--- src/rtl/screen_scan_reader.sv ---
// Scans the 128x128 1-bpp screen RAM in step with the VGA timing and emits RGB565 pixels.
// Build with SCREEN_BLINK_EN defined to add the frame-based blink that inverts window pixels.
module screen_scan_reader #(
   parameter int unsigned WIN_X0       = 256,
   parameter int unsigned WIN_Y0       = 176,
   parameter logic [15:0] FG_COLOR     = 16'hFFFF,
   parameter logic [15:0] BG_COLOR     = 16'h0000,
   parameter int unsigned BLINK_FRAMES = 30
) (
   input  logic        clk,
   input  logic        rst_n,
   input  logic        ready,
   input  logic [10:0] x_cnt,
   input  logic [9:0]  y_cnt,
   input  logic        hsync_in,
   input  logic        vsync_in,
   output logic        rd_en,
   output logic [10:0] rd_addr,
   input  logic [7:0]  rd_data,
   output logic        hsync,
   output logic        vsync,
   output logic [15:0] rgb
);

   logic [10:0] w_dx;
   logic [9:0]  w_dy;
   logic        w_in_win;
   logic        w_blink;

   logic        r_rd_en;
   logic [10:0] r_rd_addr;
   logic [2:0]  r_bit_p1;
   logic        r_win_p1;
   logic        r_vld_p1;
   logic [2:0]  r_bit_p2;
   logic        r_win_p2;
   logic        r_vld_p2;
   logic [15:0] r_rgb;
   logic [2:0]  r_hs_sr;
   logic [2:0]  r_vs_sr;

   function automatic logic [15:0] pixel_color(input logic vld, input logic win,
                                               input logic bit_set, input logic inv);
      if (!vld)
         return 16'h0000;
      if (!win)
         return BG_COLOR;
      return (bit_set ^ inv) ? FG_COLOR : BG_COLOR;
   endfunction

   // Stage 0: window test; unsigned wrap makes coordinates left of / above the window land out of range
   assign w_dx     = x_cnt - 11'(WIN_X0);
   assign w_dy     = y_cnt - 10'(WIN_Y0);
   assign w_in_win = ready & (w_dx < 11'd128) & (w_dy < 10'd128);

   always_ff @(posedge clk or negedge rst_n) begin
      if (!rst_n) begin
         r_rd_en   <= 1'b0;
         r_rd_addr <= '0;
         r_bit_p1  <= '0;
         r_win_p1  <= 1'b0;
         r_vld_p1  <= 1'b0;
         r_bit_p2  <= '0;
         r_win_p2  <= 1'b0;
         r_vld_p2  <= 1'b0;
         r_rgb     <= '0;
         r_hs_sr   <= '1;
         r_vs_sr   <= '1;
      end else begin
         // Stage 1: issue RAM read, address = {row, byte within row}
         r_rd_en  <= w_in_win;
         if (w_in_win)
            r_rd_addr <= {w_dy[6:0], w_dx[6:3]};
         r_bit_p1 <= w_dx[2:0];
         r_win_p1 <= w_in_win;
         r_vld_p1 <= ready;
         // Stage 2: RAM data returns; side-band follows it
         r_bit_p2 <= r_bit_p1;
         r_win_p2 <= r_win_p1;
         r_vld_p2 <= r_vld_p1;
         // Stage 3: bit0 of each byte is the leftmost pixel
         r_rgb    <= pixel_color(r_vld_p2, r_win_p2, rd_data[r_bit_p2], w_blink);
         r_hs_sr  <= {r_hs_sr[1:0], hsync_in};
         r_vs_sr  <= {r_vs_sr[1:0], vsync_in};
      end
   end

`ifdef SCREEN_BLINK_EN
   localparam int CNT_W = (BLINK_FRAMES > 1) ? $clog2(BLINK_FRAMES) : 1;

   logic             r_vs_d;
   logic [CNT_W-1:0] r_frame_cnt;
   logic             r_blink;

   always_ff @(posedge clk or negedge rst_n) begin
      if (!rst_n) begin
         r_vs_d      <= 1'b1;
         r_frame_cnt <= '0;
         r_blink     <= 1'b0;
      end else begin
         r_vs_d <= vsync_in;
         if (r_vs_d & ~vsync_in) begin
            if (r_frame_cnt == CNT_W'(BLINK_FRAMES - 1)) begin
               r_frame_cnt <= '0;
               r_blink     <= ~r_blink;
            end else begin
               r_frame_cnt <= r_frame_cnt + 1'b1;
            end
         end
      end
   end

   assign w_blink = r_blink;
`else
   // Without the blink feature the inversion input is tied low.
   assign w_blink = (BLINK_FRAMES == 0) & 1'b0;
`endif

   assign rd_en   = r_rd_en;
   assign rd_addr = r_rd_addr;
   assign rgb     = r_rgb;
   assign hsync   = r_hs_sr[2];
   assign vsync   = r_vs_sr[2];

endmodule

--- config.mk ---
export PLATFORM = ihp-sg13g2
export DESIGN_NAME = screen_scan_reader
export DESIGN_NICKNAME = d
export VERILOG_FILES = /design/src/rtl/screen_scan_reader.sv
export SDC_FILE = /design/constraint.sdc
export NUM_CORES = 1
export LEC_CHECK = 0
export BUFFER_PORTS_ARGS = -buffer_cell sg13g2_buf_4
export CORE_MARGIN = 20
export CORE_UTILIZATION = 45
export CTS_BUF_LIST = sg13g2_buf_4 sg13g2_buf_8 sg13g2_buf_16
export DETAILED_ROUTE_END_ITERATION = 10
export PLACE_DENSITY = 0.8
export SETUP_SLACK_MARGIN = 0.3
export SLEW_MARGIN = 20
export SYNTH_ARGS = -nofsm -noshare
export SYNTH_HDL_FRONTEND = slang
export SYNTH_SLANG_ARGS = --single-unit
--- constraint.sdc ---
create_clock -name clk -period 1.5 [get_ports clk]
set_input_delay 0.3 -clock clk [delete_from_list [all_inputs] [get_ports clk]]
set_output_delay 0.3 -clock clk [all_outputs]
set_load 0.05 [all_outputs]
# == After elaboration in Yosys (flattened, before gate mapping) ==
# Index checks and enable logic that the tools add are counted.
# op_classes
mux,9
n_bitwise,2
magnitude_cmp,3
n_addsub,2
# ops
op,n
16-bit two-way mux,5
11-bit by 8-bit < comparator with 1-bit output (second input constant),1
11-bit by 9-bit subtractor with 11-bit output (second input constant),1
10-bit by 8-bit < comparator with 1-bit output (second input constant),1
10-bit by 8-bit subtractor with 10-bit output (second input constant),1
3-bit by 4-bit < comparator with 1-bit output (second input constant),1
1-bit binary-select mux with 3-bit select,1
1-bit two-way mux,3
1-bit bitwise AND,2
# word_totals
elab_cells,26
ff_bits,43
out_inout_bits,30

# == Longest topological paths before layout ==
# Gate-level depths: netlist of the first run.
# logic_depth
ltp_word,5
depth_mapped,5
mapped_depth_nobuf,4

# == Worst setup path after synthesis of the first run ==
# No wires, ideal clock.
# synth_path
path_type,input -> register
start,input port ready
end,"register r_rd_addr[0], in the netlist rd_addr[0]"
setup_ns,0.123
path_slack_ns,0.515
required_ns,1.377
arrival_ns,0.862
cell_stages,5
cell_sequence,nor2b_2 nand3_1 a21oi_2 buf_8 mux2_1
# synth_via
elab_chain_len,2
# synth_rtl
item,line_no,source
from (decl),12,"input logic ready,"
1-bit bitwise AND (2 in series),54,assign w_in_win = ready & (w_dx < 11'd128) & (w_dy < 10'd128);
net w_in_win,27,logic w_in_win;
to (signal assigned),73,"r_rd_addr <= {w_dy[6:0], w_dx[6:3]};"
to (decl),31,logic [10:0] r_rd_addr;
# The timed path passes the listed nets, and every way through them passes these cells.
# A chain may end at the register's enable or synchronous reset.

# == Worst setup path after layout of the first run ==
# layout_path
start,input port ready
end,"register r_rd_addr[1], in the netlist rd_addr[1]"
# layout_via
elab_chain_len,2
# layout_rtl
item,line_no
1-bit bitwise AND (2 in series),54
# Every way passes these cells.

==> impl_metrics.json, run 1 <==
{
  "hold_buffers": 0,
  "synth_area_leaders": "dfrbpq_1 68%, mux2_1 9.9%, buf_1 5.4%, mux4_1 3.8%, inv_1 1.6%",
  "p_leak_nw": 94.6,
  "cts_sinks": 28,
  "multi_input_area_sq_um": 470,
  "finalCriticalPeriod_ns": 1.06,
  "n_tap_cell": 0,
  "finalSetupTns_ns": 0,
  "remaining_drc_errors": 0,
  "post-cts-setup-buffers": 0,
  "drv_cap": 0,
  "drv_fanout": 0,
  "critPathLaunchType": "input pin",
  "root_buffer": "buf_4",
  "dieArea_sq_um": 11400,
  "power_w": 0.00148,
  "maxSlewViolCount": 0,
  "first_pass_iters": 2,
  "max_slew_margin_pct": 91.3,
  "io_buffers": 63,
  "crit_start": "ready",
  "r2r_start": "r_bit_p2[0]$_DFF_PN0_",
  "synth_area_sq_um": 2010,
  "ys_ff_latch": 28,
  "path_delay_family": "buffers and inverters",
  "place_inst": 135,
  "cts_tree": "done",
  "cts_buffer_depth": 2,
  "insertion_delay_ns": 0.19,
  "crit_fanout": 7,
  "cpPeakStageDelay_ns": 0.20,
  "grt.total_usage_pct": 5.35,
  "path_cells": "buf_4 > nor2b_2 > nand3_1 > a21oi_2 > buf_2 > mux2_1",
  "irDropWorstVdd_v": 0.00311,
  "status": "completed",
  "period_share_pct": 71.0,
  "vias": 714,
  "drt_iter0_drc": 11,
  "clkTransAtPathRegs_ns": 0.05,
  "avgSynthCellArea_sq_um": 25.1,
  "routed_wirelength_mm": 4.18,
  "die-height_um": 107,
  "synth_common_cells": "28 x dfrbpq_1, 15 x buf_1, 11 x mux2_1",
  "worst_pin_slew_ns": 0.218,
  "synthFlopType": "dfrbpq_1",
  "syn-num-nets": 114,
  "place_congestion": 0.565,
  "grt_pass1_wl_mm": 6.24,
  "antenna_cells": 0,
  "wl_per_cell_um": 29.9,
  "hpwl_mm": 3.68,
  "hp-class": "reg2reg",
  "die_w_um": 107,
  "setup_viol": 0,
  "seq_area_frac_synth_pct": 68.4,
  "path_buf_inv": 2,
  "synthMostInstantiatedCell": "dfrbpq_1",
  "synth_top_cell_by_area": "dfrbpq_1",
  "ctsResizeCount": 0,
  "powerDensity_nw_per_um2": 508,
  "yosysWarnings": 1,
  "fmax_mhz": 940,
  "seqCellArea_sq_um": 1370,
  "cts_inserted_buffers": 5,
  "grt_pass1_vias": 804,
  "via_per_inst": 5.10,
  "skew_ns": 0.00473,
  "netlist_instances": 80,
  "num_rows": 16,
  "fin_nets": 176,
  "crit_type": "in2reg",
  "critPathRequiredTime_ns": 1.58,
  "antenna_found_initial": 0,
  "synthToLayoutAreaGrowth_pct": 45.6,
  "yosysUniqueCellTypes": 19,
  "pin_count": 64,
  "rsz0062_at_grt": "false",
  "overflow": 0,
  "postRouteAntennaNets": 0,
  "cp.arrival_ns": 1.14,
  "start_util_pct": 50.1,
  "synth_top_cell_area_share_pct": 68.4,
  "drive_gt1_share_pct": 52.1,
  "slowest_stage": "a21oi_2",
  "core_sq_um": 4010,
  "crit_path_end_kind": "flip-flop",
  "htreeDepth": 2,
  "layoutNonFillerInstCount": 140,
  "final_util_pct": 72.9,
  "fillers": 179,
  "hold_viol_final": 0,
  "grt_max_degree": 9,
  "min_from": "r_vld_p1$_DFF_PN0_"
}
## power breakdown
part           switching [W]  internal [W]
Combinational      0.0000780     0.0000920
Clock               0.000138      0.000123
Sequential         0.0000123       0.00104
## through the flow
step                cell area (sq um)  setup WS [ns]  hold slack, ns
floorplan                        2010          0.515           0.184
global placement                 2850          0.272           0.184
detailed placement               2850          0.222           0.184
CTS                              2920          0.428           0.190
finish                           2920          0.436           0.191
global route                     2920          0.384           0.178
## layout by cell type, fill, tap and decap left out, types with 2 or more instances in the layout
cell type	count
dfrbpq_1	28
buf_4	68
inv_1	6
and3_1	2
nand2b_1	3
nor2b_2	2
buf_1	7
mux4_1	2
mux2_1	11
## state kept, by name (all words and copies together), names as in the netlist
name / flops
rd_addr: 11
r_bit_p1: 3
r_bit_p2: 3
r_hs_sr: 3
r_vs_sr: 3
r_vld_p1: 1
r_vld_p2: 1
r_win_p1: 1
r_win_p2: 1
rgb: 1
## worst paths after layout
path,to,slack [ns],cells after the start
worst max-delay path,rd_addr[1]$_DFFE_PN0P_,0.44,6
worst min-delay path,r_vld_p2$_DFF_PN0_,0.19,0
worst max register to register,rgb[14]$_DFF_PN0_,0.68,3
worst min register to register,r_vld_p2$_DFF_PN0_,0.19,0
max in group asynchronous,r_vld_p1$_DFF_PN0_,0.82,3
min in group asynchronous,r_win_p2$_DFF_PN0_,0.31,1
## logic make-up (layout without fill, tap and decap cells)
logic type	after synthesis	count (layout)	share of synthesized area, %
flops	28	28	68.4
buf+inv	22	82	8.23
simple gates	11	11	5.70
mux	14	14	14.7
xor+xnor	1	1	0.723
compound gates	4	4	2.26
## metal layers
layer / wire [um] / vias to the layer above / track usage (%)
Metal2: 2380 / 313 / 14.3
Metal4: 12 / 0 / 0
Metal3: 1790 / 2 / 7.93
Metal5: 0 / - / 0
Metal1: - / 399 / -
## layout make-up
class                           count  area share [%]
Inverter                            6            1.12
Clock buffer                        5            2.48
Multi-Input combinational cell     30            16.1
Sequential cell                    28            47.0
Timing Repair Buffer               71            33.4
## worst register-to-register path: cells and delay by family (launching register included)
family,cells,stage delay [ns]
multiplexers,2,0.39
flip-flops,1,0.23
AND/OR/NAND/NOR,1,0.09
(Power assumes the default switching activity.)
==> run 2, diff against run 1 <==
CORE_UTILIZATION = 41   (was 45)
PLACE_DENSITY = 0.77   (was 0.8)
clock period = 0.9 ns   (was 1.5 ns; I/O delays follow)
==> impl_metrics.json, run 2 (synthesis gave the netlist of run 1 again) <==
{
  "status": "completed",
  "hold_viol_final": 0,
  "grt_util_metal3_pct": 8.74,
  "crit_fanout": 5,
  "hold-path-endpoint": "r_bit_p1[0]$_DFF_PN0_",
  "finalCriticalPeriod_ns": 0.797,
  "largest_reg_flops": 11,
  "pwr-share-comb_pct": 13.9,
  "hold_depth": 1,
  "drv_cap": 0,
  "start_util_pct": 44.9,
  "routed_wirelength_mm": 4.66,
  "cts_inserted_buffers": 5,
  "die-height_um": 110,
  "swShare_pct": 16.4,
  "power_switching_w": 0.000428,
  "maxSlewViolCount": 0,
  "io_buffers": 63,
  "wl_per_cell_um": 28.6,
  "powerDensity_nw_per_um2": 728,
  "insertion_delay_ns": 0.20,
  "synthToLayoutAreaGrowth_pct": 78.2,
  "setup_viol": 0,
  "grt_max_degree": 9,
  "reg2regPathDepth": 3,
  "p_leak_nw": 107,
  "cts_sinks": 28,
  "hp-class": "in2reg",
  "mostFrequentLayoutCells": "36 x buf_4, 30 x buf_8, 21 x buf_1",
  "core_sq_um": 4470,
  "antenna_found_initial": 0,
  "drive_gt1_share_pct": 60.1,
  "overflow": 0,
  "use_metal4_pct": 0,
  "grt_pass1_vias": 943,
  "critPathRequiredTime_ns": 0.72,
  "place_congestion": 0.560,
  "cts_buffer_depth": 2,
  "cts_tree": "done",
  "grt.total_usage_pct": 5.66,
  "r2r_start": "r_bit_p2[0]$_DFF_PN0_",
  "die_w_um": 110,
  "cp.arrival_ns": 0.62,
  "grt-busiest-layer": "Metal2",
  "grtUsagemetal2_pct": 14.7,
  "n_tap_cell": 0,
  "clkTransAtPathRegs_ns": 0.05,
  "skew_ns": 0.00727,
  "crit_type": "reg2out",
  "postRouteAntennaNets": 0,
  "antenna_cells": 0,
  "via_per_inst": 4.98,
  "finalSetupTns_ns": 0,
  "hpwl_mm": 3.41,
  "worst_pin_slew_ns": 0.123,
  "rrSetupSlack_ns": 0.17,
  "grt_pass1_wl_mm": 7.02,
  "dieArea_sq_um": 12100,
  "root_buffer": "buf_4",
  "rsz0062_at_grt": "true",
  "fmax_mhz": 1250,
  "irDropWorstVdd_v": 0.00400,
  "min_from": "x_cnt[0]",
  "first_pass_iters": 4,
  "num_rows": 17,
  "drv_fanout": 0,
  "fillers": 155,
  "intPower_w": 0.00217,
  "pin_count": 64,
  "remaining_drc_errors": 0,
  "period_share_pct": 88.6,
  "seqCellArea_sq_um": 1400,
  "fin_nets": 197,
  "critPathLaunchType": "flip-flop",
  "htreeDepth": 2,
  "seqPwrFrac_pct": 67.9,
  "vias": 811,
  "drt_iter0_drc": 29,
  "mostFrequentLayoutCell": "buf_4",
  "multi_input_area_sq_um": 477,
  "reg2reg_to": "rgb[14]$_DFF_PN0_",
  "max_slew_margin_pct": 95.1,
  "pwr-share-clk_pct": 18.2,
  "crit_path_end_kind": "output pin",
  "final_util_pct": 80.0
}
[run 2: changes by cell type in the layout (fill, tap and decap cells not counted), moves of 2 or more]
cell,change
dfrbpq_1,-14
buf_16,+5
buf_2,+4
buf_1,+14
buf_8,+30
buf_4,-32
dfrbpq_2,+14
inv_2,+2
[run 2: per-stage QoR]
stage	hold WS (ns)	instance area (sq um)	cells	total power (W)	setup slack, ns
5_1_grt	0.0520	3580	163	0.00267	0.0602
3_5_place_dp	0.184	2930	143	0.00207	-0.0963
6_report	0.0710	3580	163	0.00260	0.103
2_1_floorplan	0.184	2250	80	0.00190	0.0359
3_3_place_gp	0.184	2930	143	0.00206	-0.0646
4_1_cts	0.0625	3500	159	0.00260	0.0928
[run 2: cell type report]
class | instances | area share (%)
Inverter | 6 | 1.01
Clock buffer | 5 | 2.03
Multi-Input combinational cell | 30 | 13.3
Sequential cell | 28 | 39.1
Clock inverter | 2 | 0.304
Timing Repair Buffer | 92 | 44.2
[run 2: power groups by stage]
stage / Sequential [W] / Combinational, W / Clock (W)
3_3_place_gp: 0.00177 / 0.000289 / 0
2_1_floorplan: 0.00183 / 0.0000623 / 0
4_1_cts: 0.00177 / 0.000352 / 0.000476
5_1_grt: 0.00177 / 0.000382 / 0.000518
6_report: 0.00177 / 0.000362 / 0.000473
3_5_place_dp: 0.00177 / 0.000293 / 0
[run 2: repair_timing]
item                                    in CTS  in global routing
endpoints found under the setup margin      43                 43
setup buffers                                9                  4
pin swaps                                    4                  2
gates resized for setup                     58                  3
hold buffers                                 0                  0
[run 2: layer usage]
metal	up-vias	wire length, um	part of all wire [%]
Metal5	-	0	0
Metal4	0	19	0.41
Metal3	5	2040	44
Metal2	365	2600	56
Metal1	441	-	-
[run 2: worst max-delay path by stage]
stage	depth (start not counted)	endpoint	startpoint	slack, ns
2_1_floorplan	5	rd_addr[0]$_DFFE_PN0P_	x_cnt[8]	0.04
3_3_place_gp	6	rd_addr[2]$_DFFE_PN0P_	x_cnt[8]	-0.06
3_5_place_dp	6	rd_addr[3]$_DFFE_PN0P_	x_cnt[8]	-0.1
4_1_cts	2	rgb[6]	rgb[14]$_DFF_PN0_	0.09
5_1_grt	2	rgb[3]	rgb[14]$_DFF_PN0_	0.06
6_report	2	rgb[3]	rgb[14]$_DFF_PN0_	0.10
[run 2: critical path, cell delays in order, from the launching register on]
cell      delay [ns]
dfrbpq_2        0.22
buf_8           0.11
buf_8           0.09
==> run 3, diff against run 2 <==
CELL_PAD_IN_SITES_DETAIL_PLACEMENT = 1   (was unset)
CELL_PAD_IN_SITES_GLOBAL_PLACEMENT = 2   (was unset)
CORE_UTILIZATION = 27   (was 41)
PLACE_DENSITY = unset   (was 0.77)
PLACE_DENSITY_LB_ADDON = 0.1   (was unset)
SETUP_SLACK_MARGIN = unset   (was 0.3)
==> impl_metrics.json, run 3 (synthesis gave the netlist of run 1 again) <==
{
  "status": "completed",
  "power_switching_w": 0.000393,
  "hpwl_mm": 3.68,
  "finalCriticalPeriod_ns": 0.848,
  "setup_viol": 0,
  "placed_area_sq_um": 2940,
  "pwr-share-clk_pct": 18.0,
  "fillers": 458,
  "pwr-share-comb_pct": 11.7,
  "core_sq_um": 7150,
  "remaining_drc_errors": 0,
  "max_slew_margin_pct": 91.6,
  "start_util_pct": 28.1,
  "final_util_pct": 43.4,
  "fmax_mhz": 1180,
  "dieArea_sq_um": 15900,
  "path_cells": "buf_8 > buf_8 > buf_8",
  "antenna_found_initial": 0,
  "intPower_w": 0.00210,
  "grt_max_degree": 9,
  "num_rows": 22,
  "clkTransAtPathRegs_ns": 0.05,
  "pin_count": 64,
  "powerDensity_nw_per_um2": 803,
  "mostFrequentLayoutCells": "60 x buf_4, 27 x dfrbpq_1, 12 x buf_1",
  "mostFrequentLayoutCell": "buf_4",
  "drive_gt1_share_pct": 52.0,
  "cts_sinks": 28,
  "root_buffer": "buf_4",
  "grt.total_usage_pct": 3.86,
  "critPathLaunchType": "flip-flop",
  "first_pass_iters": 2,
  "hp-class": "in2reg",
  "swShare_pct": 15.8,
  "path_delay_family": "buffers and inverters",
  "cts_buffer_depth": 2,
  "overflow": 0,
  "slowest_stage": "dfrbpq_2",
  "fin_area_sq_um": 3100,
  "finalSetupTns_ns": 0,
  "maxSlewViolCount": 0,
  "cts_tree": "done",
  "critPathRequiredTime_ns": 0.72,
  "period_share_pct": 94.2,
  "drv_cap": 0,
  "p_leak_nw": 273,
  "io_buffers": 63,
  "place_congestion": 0.583,
  "crit_type": "reg2out",
  "cpMostUsedCell": "buf_8",
  "drv_fanout": 0,
  "postRouteAntennaNets": 0,
  "worst_pin_slew_ns": 0.212,
  "cp.arrival_ns": 0.67,
  "wl_per_cell_um": 29.1,
  "rsz0062_at_grt": "false",
  "crit_path_end_kind": "output pin",
  "skew_ns": 0.00417,
  "die_w_um": 126,
  "n_tap_cell": 0,
  "cts_inserted_buffers": 5,
  "grt_pass1_wl_mm": 6.39,
  "antenna_cells": 0,
  "routed_wirelength_mm": 4.30,
  "seqPwrFrac_pct": 70.3,
  "irDropWorstVdd_v": 0.00451,
  "htreeDepth": 2,
  "via_per_inst": 4.63,
  "fin_nets": 184,
  "vias": 685,
  "crit_fanout": 8,
  "die-height_um": 126,
  "largest_reg_flops": 11,
  "cpPeakStageDelay_ns": 0.20,
  "hold_viol_final": 0,
  "synthToLayoutAreaGrowth_pct": 54.6,
  "drt_iter0_drc": 44,
  "path_buf_inv": 3,
  "grt_pass1_vias": 835,
  "insertion_delay_ns": 0.19
}
==> run 3: cell types whose count changed in the layout (fill, tap and decap cells not counted), moves of 2 or more <==
cell,change
buf_16,-5
buf_4,+24
dfrbpq_1,+13
buf_2,-4
dfrbpq_2,-13
inv_2,-2
buf_1,-9
buf_8,-19
==> run 3: worst paths after layout <==
check	start	end	slack, ns	depth (start not counted)
worst max register to register	r_bit_p2[0]$_DFF_PN0_	rgb[14]$_DFF_PN0_	0.11	3
worst min register to register	r_hs_sr[0]$_DFF_PN1_	r_hs_sr[1]$_DFF_PN1_	0.20	0
worst max-delay path	rgb[14]$_DFF_PN0_	rgb[2]	0.05	3
min in group asynchronous	rst_n	rd_addr[10]$_DFFE_PN0P_	0.19	1
max in group asynchronous	rst_n	r_vs_sr[2]$_DFF_PN1_	0.43	2
worst min-delay path	x_cnt[0]	r_bit_p1[0]$_DFF_PN0_	0.07	1
==> run 3: layout make-up <==
type | count | area (sq um) | area share, %
clock buffers | 5 | 72.6 | 2.34
flip-flops and latches | 28 | 1370 | 44.3
repair buffers | 79 | 1150 | 37.2
inverters | 6 | 32.7 | 1.05
multi-input cells | 30 | 470 | 15.1
==> run 3: worst reg2reg max path: cells and delay by family (launching register included) <==
family / cells / stage delay, ns
flip-flops: 1 / 0.23
AND/OR/NAND/NOR: 1 / 0.08
multiplexers: 2 / 0.37
==> run 3: through the flow <==
step | std cells | hold slack [ns] | total power (W) | worst slack [ns]
finish | 148 | 0.0670 | 0.00249 | 0.0518
global route | 148 | 0.0473 | 0.00258 | 0.0143
CTS | 148 | 0.0550 | 0.00252 | 0.0162
detailed placement | 143 | 0.186 | 0.00207 | -0.141
global placement | 143 | 0.184 | 0.00206 | -0.105
floorplan | 80 | 0.184 | 0.00189 | 0.0350
==> run 3: what timing repair did <==
action | in CTS | in global routing
gates resized for setup | 10 | 1
gates cloned | 0 | 0
setup endpoints to repair | 8 | 8
hold buffers | 0 | 0
setup buffers | 0 | 0
==> run 3: power groups by stage <==
| stage | combinational (W) | sequential [W] | clock, W |
|---|---|---|---|
| after floorplan | 0.0000612 | 0.00183 | 0 |
| after global placement | 0.000291 | 0.00177 | 0 |
| after detailed placement | 0.000296 | 0.00177 | 0 |
| after CTS | 0.000296 | 0.00175 | 0.000476 |
| after global routing | 0.000309 | 0.00176 | 0.000513 |
| final | 0.000291 | 0.00175 | 0.000448 |
==> run 3: per-layer routing <==
layer | vias to the layer above | wire [um] | track usage (%)
Metal5 | - | 0 | 0
Metal4 | 0 | 0 | 0
Metal3 | 0 | 2030 | 6.40
Metal2 | 271 | 2270 | 9.41
Metal1 | 414 | - | -
